<file path="src/rtl/dbg_pkg.sv">
// rtl/dbg_pkg.sv - shared debug-path constants and state encoding
package dbg_pkg;

    localparam logic [1:0] ST_IDLE = 2'd0;
    localparam logic [1:0] ST_SEND = 2'd1;
    localparam logic [1:0] ST_WAIT = 2'd2;

    localparam logic [7:0] DBG_HDR = 8'hA5;

    typedef enum logic [1:0] {
        S_IDLE = ST_IDLE,
        S_SEND = ST_SEND,
        S_WAIT = ST_WAIT
    } snap_state_t;

endpackage

</file>
<file path="src/rtl/dp_snapshot_tx.sv">
// rtl/dp_snapshot_tx.sv - datapath snapshot framer feeding the UART transmitter
module dp_snapshot_tx
    import dbg_pkg::*;
#(
    parameter int         BUS_BYTES = 3,
    parameter logic [7:0] HDR_BYTE  = DBG_HDR
) (
    input  logic                   clk,
    input  logic                   rst,
    input  logic                   snap_req,
    input  logic [8*BUS_BYTES-1:0] dp_bus,
    input  logic                   tx_done,
    output logic                   tx_start,
    output logic [7:0]             tx_data,
    output logic                   busy,
    output logic                   snap_done
);

    localparam int         W        = 8 * BUS_BYTES;
    localparam logic [8:0] LAST_IDX = 9'(BUS_BYTES + 1);

    snap_state_t    state_q, state_d;
    logic [W-1:0]   shadow_q, shadow_d;
    logic [8:0]     idx_q, idx_d;
    logic [7:0]     csum_q, csum_d;
    logic           tx_start_q, tx_start_d;
    logic [7:0]     tx_data_q, tx_data_d;
    logic           busy_q, busy_d;
    logic           snap_done_q, snap_done_d;
    logic [7:0]     csum_nxt;
    logic [8:0]     idx_inc;

    function automatic logic is_payload(input logic [8:0] k);
        return (k >= 9'd1) && (k <= 9'(BUS_BYTES));
    endfunction

    // Index 1 is the most significant byte of the shadow register.
    function automatic logic [7:0] payload_byte(input logic [W-1:0] sh, input logic [8:0] k);
        int off;
        off = 0;
        if (is_payload(k))
            off = (BUS_BYTES - int'(k)) * 8;
        return sh[off +: 8];
    endfunction

    always_ff @(posedge clk) begin
        if (rst) begin
            state_q     <= S_IDLE;
            shadow_q    <= '0;
            idx_q       <= '0;
            csum_q      <= '0;
            tx_start_q  <= 1'b0;
            tx_data_q   <= 8'h00;
            busy_q      <= 1'b0;
            snap_done_q <= 1'b0;
        end else begin
            state_q     <= state_d;
            shadow_q    <= shadow_d;
            idx_q       <= idx_d;
            csum_q      <= csum_d;
            tx_start_q  <= tx_start_d;
            tx_data_q   <= tx_data_d;
            busy_q      <= busy_d;
            snap_done_q <= snap_done_d;
        end
    end

    // Outputs are computed one cycle ahead so every port is a flop.
    always_comb begin
        state_d     = state_q;
        shadow_d    = shadow_q;
        idx_d       = idx_q;
        csum_d      = csum_q;
        tx_start_d  = 1'b0;
        tx_data_d   = tx_data_q;
        busy_d      = busy_q;
        snap_done_d = 1'b0;
        idx_inc     = idx_q + 9'd1;
        csum_nxt    = csum_q + (is_payload(idx_q) ? payload_byte(shadow_q, idx_q) : 8'h00);

        case (state_q)
            S_IDLE: begin
                if (snap_req) begin
                    shadow_d   = dp_bus;
                    idx_d      = '0;
                    csum_d     = '0;
                    tx_start_d = 1'b1;
                    tx_data_d  = HDR_BYTE;
                    busy_d     = 1'b1;
                    state_d    = S_SEND;
                end
            end
            S_SEND: begin
                state_d = S_WAIT;
            end
            S_WAIT: begin
                if (tx_done) begin
                    csum_d = csum_nxt;
                    if (idx_q == LAST_IDX) begin
                        snap_done_d = 1'b1;
                        busy_d      = 1'b0;
                        state_d     = S_IDLE;
                    end else begin
                        idx_d      = idx_inc;
                        tx_start_d = 1'b1;
                        tx_data_d  = (idx_inc == LAST_IDX) ? csum_nxt
                                                           : payload_byte(shadow_q, idx_inc);
                        state_d    = S_SEND;
                    end
                end
            end
            default: begin
                state_d = S_IDLE;
                busy_d  = 1'b0;
            end
        endcase
    end

    assign tx_start  = tx_start_q;
    assign tx_data   = tx_data_q;
    assign busy      = busy_q;
    assign snap_done = snap_done_q;

endmodule

</file>
<file path="config.mk">
export PLATFORM = ihp-sg13g2
export DESIGN_NAME = dp_snapshot_tx
export DESIGN_NICKNAME = d
export VERILOG_FILES = /design/src/rtl/dbg_pkg.sv /design/src/rtl/dp_snapshot_tx.sv
export SDC_FILE = /design/constraint.sdc
export NUM_CORES = 1
export LEC_CHECK = 0
export ABC_CLOCK_PERIOD_IN_PS = 3600
export BUFFER_PORTS_ARGS = -buffer_cell sg13g2_buf_4
export CORE_AREA = 20 20 134 137
export DETAILED_ROUTE_END_ITERATION = 12
export DIE_AREA = 0 0 154 157
export PLACE_DENSITY = 0.77
export SETUP_SLACK_MARGIN = 0.4
export SYNTH_ARGS = -nofsm -noshare
export SYNTH_HDL_FRONTEND = slang
export SYNTH_SLANG_ARGS = --single-unit
</file>
<file path="constraint.sdc">
create_clock -name clk -period 3.6 [get_ports clk]
set_clock_uncertainty 0.1 [all_clocks]
set_input_delay 0.54 -clock clk [delete_from_list [all_inputs] [get_ports clk]]
set_output_delay 0.54 -clock clk [all_outputs]
set_load 0.05 [all_outputs]
</file>
# Yosys cells after proc, flatten, opt, wreduce, memory -nomap -nowiden
# Index checks and enable logic that the tools add are counted.
[totals]
reg_bits = 54
[classes]
addsub = 4
n_shift = 2
n_lt_le_gt_ge = 4
muxes = 31
n_bitwise = 3
n_eq_ne = 8
reduce_logical = 10
[op_table]
columns = ["op", "n"]
rows = [
  ["32-bit two-way mux", 5],
  ["24-bit by 32-bit indexed part select with 8-bit output", 2],
  ["8-bit two-way mux", 7],
  ["8-bit case mux with 2 select lines", 2],
  ["9-bit two-way mux", 3],
  ["2-bit by 9-bit subtractor with 10-bit output (first input constant)", 2],
  ["9-bit by 3-bit == test with 1-bit output (second input constant)", 2],
  ["9-bit by 1-bit >= comparator with 1-bit output (second input constant)", 2],
  ["9-bit by 2-bit less-or-equal comparator with 1-bit output (second input constant)", 2],
  ["9-bit case mux with 2 select lines", 1],
  ["9-bit by 1-bit adder with 9-bit output (second input constant)", 1],
  ["8-bit adder", 1],
  ["1-bit two-way mux", 8],
  ["2-bit inequality test (second input constant)", 4],
  ["4-bit AND reduction", 2],
  ["2-bit case mux with 3 select lines", 1],
  ["2-bit two-way mux", 2],
  ["2-bit AND reduction", 2],
  ["1-bit inverter", 3],
  ["1-bit case mux with 3 select lines", 1],
  ["3-bit AND reduction", 1],
  ["3-bit OR reduction", 1],
  ["2-bit by 1-bit == test with 1-bit output (second input constant)", 1],
  ["2-bit == test (second input constant)", 1],
  ["other kinds (4)", 5],
]

# Logic depth before layout (Yosys ltp)
[depth]
depth_word = 12
depth_mapped = 11

# Least setup slack after synthesis
# Ideal clock, no wire load.
[synth_path]
path_type = "register to register"
start = "register idx_q[1]"
end = "register tx_data_q[7] (netlist: tx_data[7])"
required_ps = 3381
path_slack_ps = 1867
path_buffers = 2
path_stages_with_launch = 12
synth_period_minus_slack_ps = 1733
t_arrival_ps = 1514
path_cell_list = "dfrbpq_1 buf_16 nor2b_2 a22oi_1 a221oi_1 nand2b_2 nand4_1 buf_4 nand3_1 nand4_1 or4_1 nand3_1"
[synth_between]
elab_chain_cells = 12
word_cells_on_any_way = 26
classes_between = "add/sub: 4; order compare: 4; eq/ne: 3; shift: 2; mux: 10; reduce/logical: 3"
[synth_rtl]
columns = ["item", "line_no", "source"]
rows = [
  ["start, declared", "dp_snapshot_tx.sv:24", "logic [8:0] idx_q, idx_d;"],
  ["start signal, assigned", "dp_snapshot_tx.sv:59", "idx_q <= idx_d;"],
  ["9-bit by 1-bit adder with 9-bit output", "dp_snapshot_tx.sv:78", "idx_inc = idx_q + 9'd1;"],
  ["9-bit by 1-bit >= comparator with 1-bit output or 9-bit by 2-bit less-or-equal comparator with 1-bit output (tied branches)", "dp_snapshot_tx.sv:34", "return (k >= 9'd1) && (k <= 9'(BUS_BYTES));"],
  ["1-bit logical AND", "dp_snapshot_tx.sv:34", ""],
  ["32-bit two-way mux", "dp_snapshot_tx.sv:41", "if (is_payload(k))"],
  ["32-bit two-way mux", "dp_snapshot_tx.sv:99", "if (idx_q == LAST_IDX) begin"],
  ["32-bit two-way mux", "dp_snapshot_tx.sv:97", "if (tx_done) begin"],
  ["32-bit two-way mux", "dp_snapshot_tx.sv:81", "case (state_q)"],
  ["24-bit by 32-bit indexed part select with 8-bit output", "dp_snapshot_tx.sv:43", "return sh[off +: 8];"],
  ["8-bit two-way mux", "dp_snapshot_tx.sv:106", "tx_data_d = (idx_inc == LAST_IDX) ? csum_nxt"],
  ["8-bit two-way mux", "dp_snapshot_tx.sv:99", ""],
  ["8-bit two-way mux", "dp_snapshot_tx.sv:97", ""],
  ["8-bit case mux with 2 select lines", "dp_snapshot_tx.sv:81", ""],
  ["end signal, assigned", "dp_snapshot_tx.sv:62", "tx_data_q <= tx_data_d;"],
  ["end, declared", "dp_snapshot_tx.sv:27", "logic [7:0] tx_data_q, tx_data_d;"],
]
# Several ways; a longest one is shown, not always the timed one. The select of a mux whose other input is x is not followed.
# A chain may end at the register's enable or synchronous reset.

# Worst setup path after layout
[layout_path]
start = "register idx_q[1]"
end = "register tx_data_q[5] (netlist: tx_data[5])"
# The elaborated chain is that of the path after synthesis.

==> out/results.txt <==
Max Transition Viols Final = 0
DPL Wire Length = 9710 um
Setup crit end kind = register
Total of max-cap violations = 0
Total track usage = 0.0690
Hold WS = 0.211 ns
Clock buffer count from CTS = 9
Final Critical Period = 2.16 ns
First-pass GRT wire length = 19,000 um
Measured slew at the worst slew-check pin = 0.651 ns
Number of global-route vias before repair = 3,073
Period Utilization, post-route = 0.600
Cell row count = 30
CTS tree = built
Skew-Pair Late Insertion Delay = 0.24 ns
Wl on Metal2 = 6210 um
Worst VDD drop = 0.00384 V
FF+latch count, synth = 54
Cell Area, Synth = 6310 um2
Setup Viol. Count Final = 0
Max Fclk = 463 MHz
Worst EP required = 3.61 ns
Initial core utilization = 0.489
Top FF cell, synth = dfrbpq_1
DIE WIDTH = 154 um
Leakage = 379 nW
Largest net degree at the start of global routing = 9
Max-fanout violation count = 0
Sequential Area = 2650 um2
Hold_buf cts = 0
Clock Pin Slew Worst Setup and Hold Paths = 0.05 ns
Io pins = 39
Ratio of cells with drive above 1 in the final layout = 0.102
Detailed Routing Iterations Pass 1 = 5
Port buffer count = 38
Power Density = 165 nW/um2
Routed WL = 12,200 um
TNS Setup = 0 ns
Final hold violations = 0
Metal4 WL = 536 um
Synth Warn # = 1
H-Tree Depth = 3
Worst Hold Depth = 2
Max layer used = Metal5
Total number of vias = 3,259
Mean Syn Cell Area = 14.3 um2
Starting DRC count in detailed routing = 169
Cells after synthesis = 441
Overflow after GRT = 0
NumNets Final = 567
Library cells used by synthesis = 35
Placer Congestion = 0.501
Seq/Total Area, Yosys = 0.419
Relative slew slack = 0.741
Area of the multi-input gates = 3270 um2
Max Fanout on Critical Path = 8
Filler instances = 750
Area Growth Syn to Fin = 15.4%
Routed len/inst = 22.6 um
Residual DRC = 0
Worst R2R Path Depth = 11
CP arrival = 2.17 ns
Total core area = 12,900 um2
Root cell of the clock tree = buf_4
Die H = 157 um
Post-CTS Setup Bufs = 0
Crit path kind = reg2reg
Tapcell Cnt = 0
Reg2reg setup slack = 1.44 ns
DR WL Metal3 = 5430 um
Vias per std cell = 6.05
Antenna Cells = 0
Worst hold path type = reg2reg
Status = complete, no violations
Clk sinks = 54
Startpoint Class = register
RSZ-0062 raised after global routing = no
Full die area = 24,200 um2
Initial antenna violation count = 0
CTS max path bufs = 2
CTS resizes = 0
Antenna-violating nets left = 0
==> synthesized netlist by cell type, drive strengths merged, types with 8 or more instances <==
cell type | instances | area [um2]
xnor2 | 10 | 145
a22oi | 15 | 163
nor2 | 32 | 243
nand2b | 10 | 102
o21ai | 23 | 209
nand3 | 25 | 227
nor2b | 11 | 103
dfrbpq | 54 | 2650
a21oi | 51 | 468
mux2 | 10 | 181
nor3 | 23 | 209
inv | 10 | 54.4
nand4 | 11 | 120
nand2 | 72 | 523
buf | 36 | 336
and2 | 8 | 72.6
==> power by group <==
part / switching (mW) / total (mW) / internal, mW
registers: 0.0152 / 0.857 / 0.842
clock network: 0.128 / 0.222 / 0.0940
logic: 0.0749 / 0.125 / 0.0502
==> final timing paths <==
check	startpoint	end
max	idx_q[1]$_SDFFE_PP0P_	tx_data[5]$_SDFFE_PP0P_
max reg2reg	idx_q[1]$_SDFFE_PP0P_	tx_data[5]$_SDFFE_PP0P_
min	tx_data[4]$_SDFFE_PP0P_	tx_data[4]$_SDFFE_PP0P_
min reg2reg	tx_data[4]$_SDFFE_PP0P_	tx_data[4]$_SDFFE_PP0P_
==> final cells by class <==
class,count,share of cell area
clock buffer,9,0.0179
clock inverter,2,0.00149
timing repair buffer,70,0.108
inverter,10,0.00747
sequential,54,0.363
tie,54,0.0538
multi-input combinational,340,0.449
==> cells in the final DEF (no fill, tap or decap), types with 2 or more instances in the layout <==
cell type  synthesis  routed
nand2_1           72      72
dfrbpq_1          54      54
tiehi              1      54
a21oi_1           50      50
buf_4              4      47
buf_1             27      32
nor2_1            29      29
nand3_1           25      25
o21ai_1           23      23
nor3_1            23      23
a22oi_1           15      15
inv_1             10      12
nand4_1           11      11
mux2_1            10      10
nor2b_1           10      10
xnor2_1           10      10
and2_1             8       8
nand2b_1           8       8
xor2_1             7       7
a21o_1             7       7
nor4_1             5       5
or2_1              4       4
and3_1             4       4
nor2_2             3       3
a221oi_1           3       3
or3_1              3       3
nand3b_1           3       3
nand2b_2           2       2
==> cell families (layout without fill, tap and decap cells) <==
kind of cell           count (synthesis)  after routing  synth area share
multiplexers                          10             10            0.0288
AO/OA/AOI/OAI                         99             99             0.154
AND/OR/NAND/NOR                      214            214             0.296
flip-flops                            54             54             0.419
other                                  1             54           0.00115
buffers and inverters                 46             91            0.0618
XOR/XNOR                              17             17            0.0391
==> per-layer routing <==
metal / vias up / global-route usage
Metal1: 1705 / -
Metal3: 98 / 0.108
Metal2: 1452 / 0.177
Metal4: 4 / 0.000974
Metal5: - / 0
==> worst max-delay path, cell delays in order, from the launching register on <==
cell and delay, ns:
dfrbpq_1 0.27, buf_1 0.20, buf_1 0.21, mux2_1 0.20, a22oi_1 0.13, nor2_2 0.11, and3_1 0.11, a21oi_2 0.14
nand3b_1 0.16, xnor2_1 0.14, o21ai_1 0.16, a21oi_1 0.10
==> through the flow <==
step,std cells,instance area [um2],worst slack [ns],power (mW),utilization
floorplan,494,6700,1.87,0.944,-
global placement,528,7140,1.59,0.991,0.554
detailed placement,528,7140,1.45,0.994,0.554
CTS,539,7280,1.44,1.22,0.565
global route,539,7280,1.28,1.25,0.565
finish,539,7280,1.44,1.20,0.565
==> sequential cells by signal, indices dropped and copies added, names as in the netlist <==
name / cells
busy: 1
shadow_q: 24
idx_q: 9
state_q: 2
tx_data: 8
snap_done: 1
csum_q: 8
tx_start: 1
Note: power is estimated with default switching activity, not from simulation.
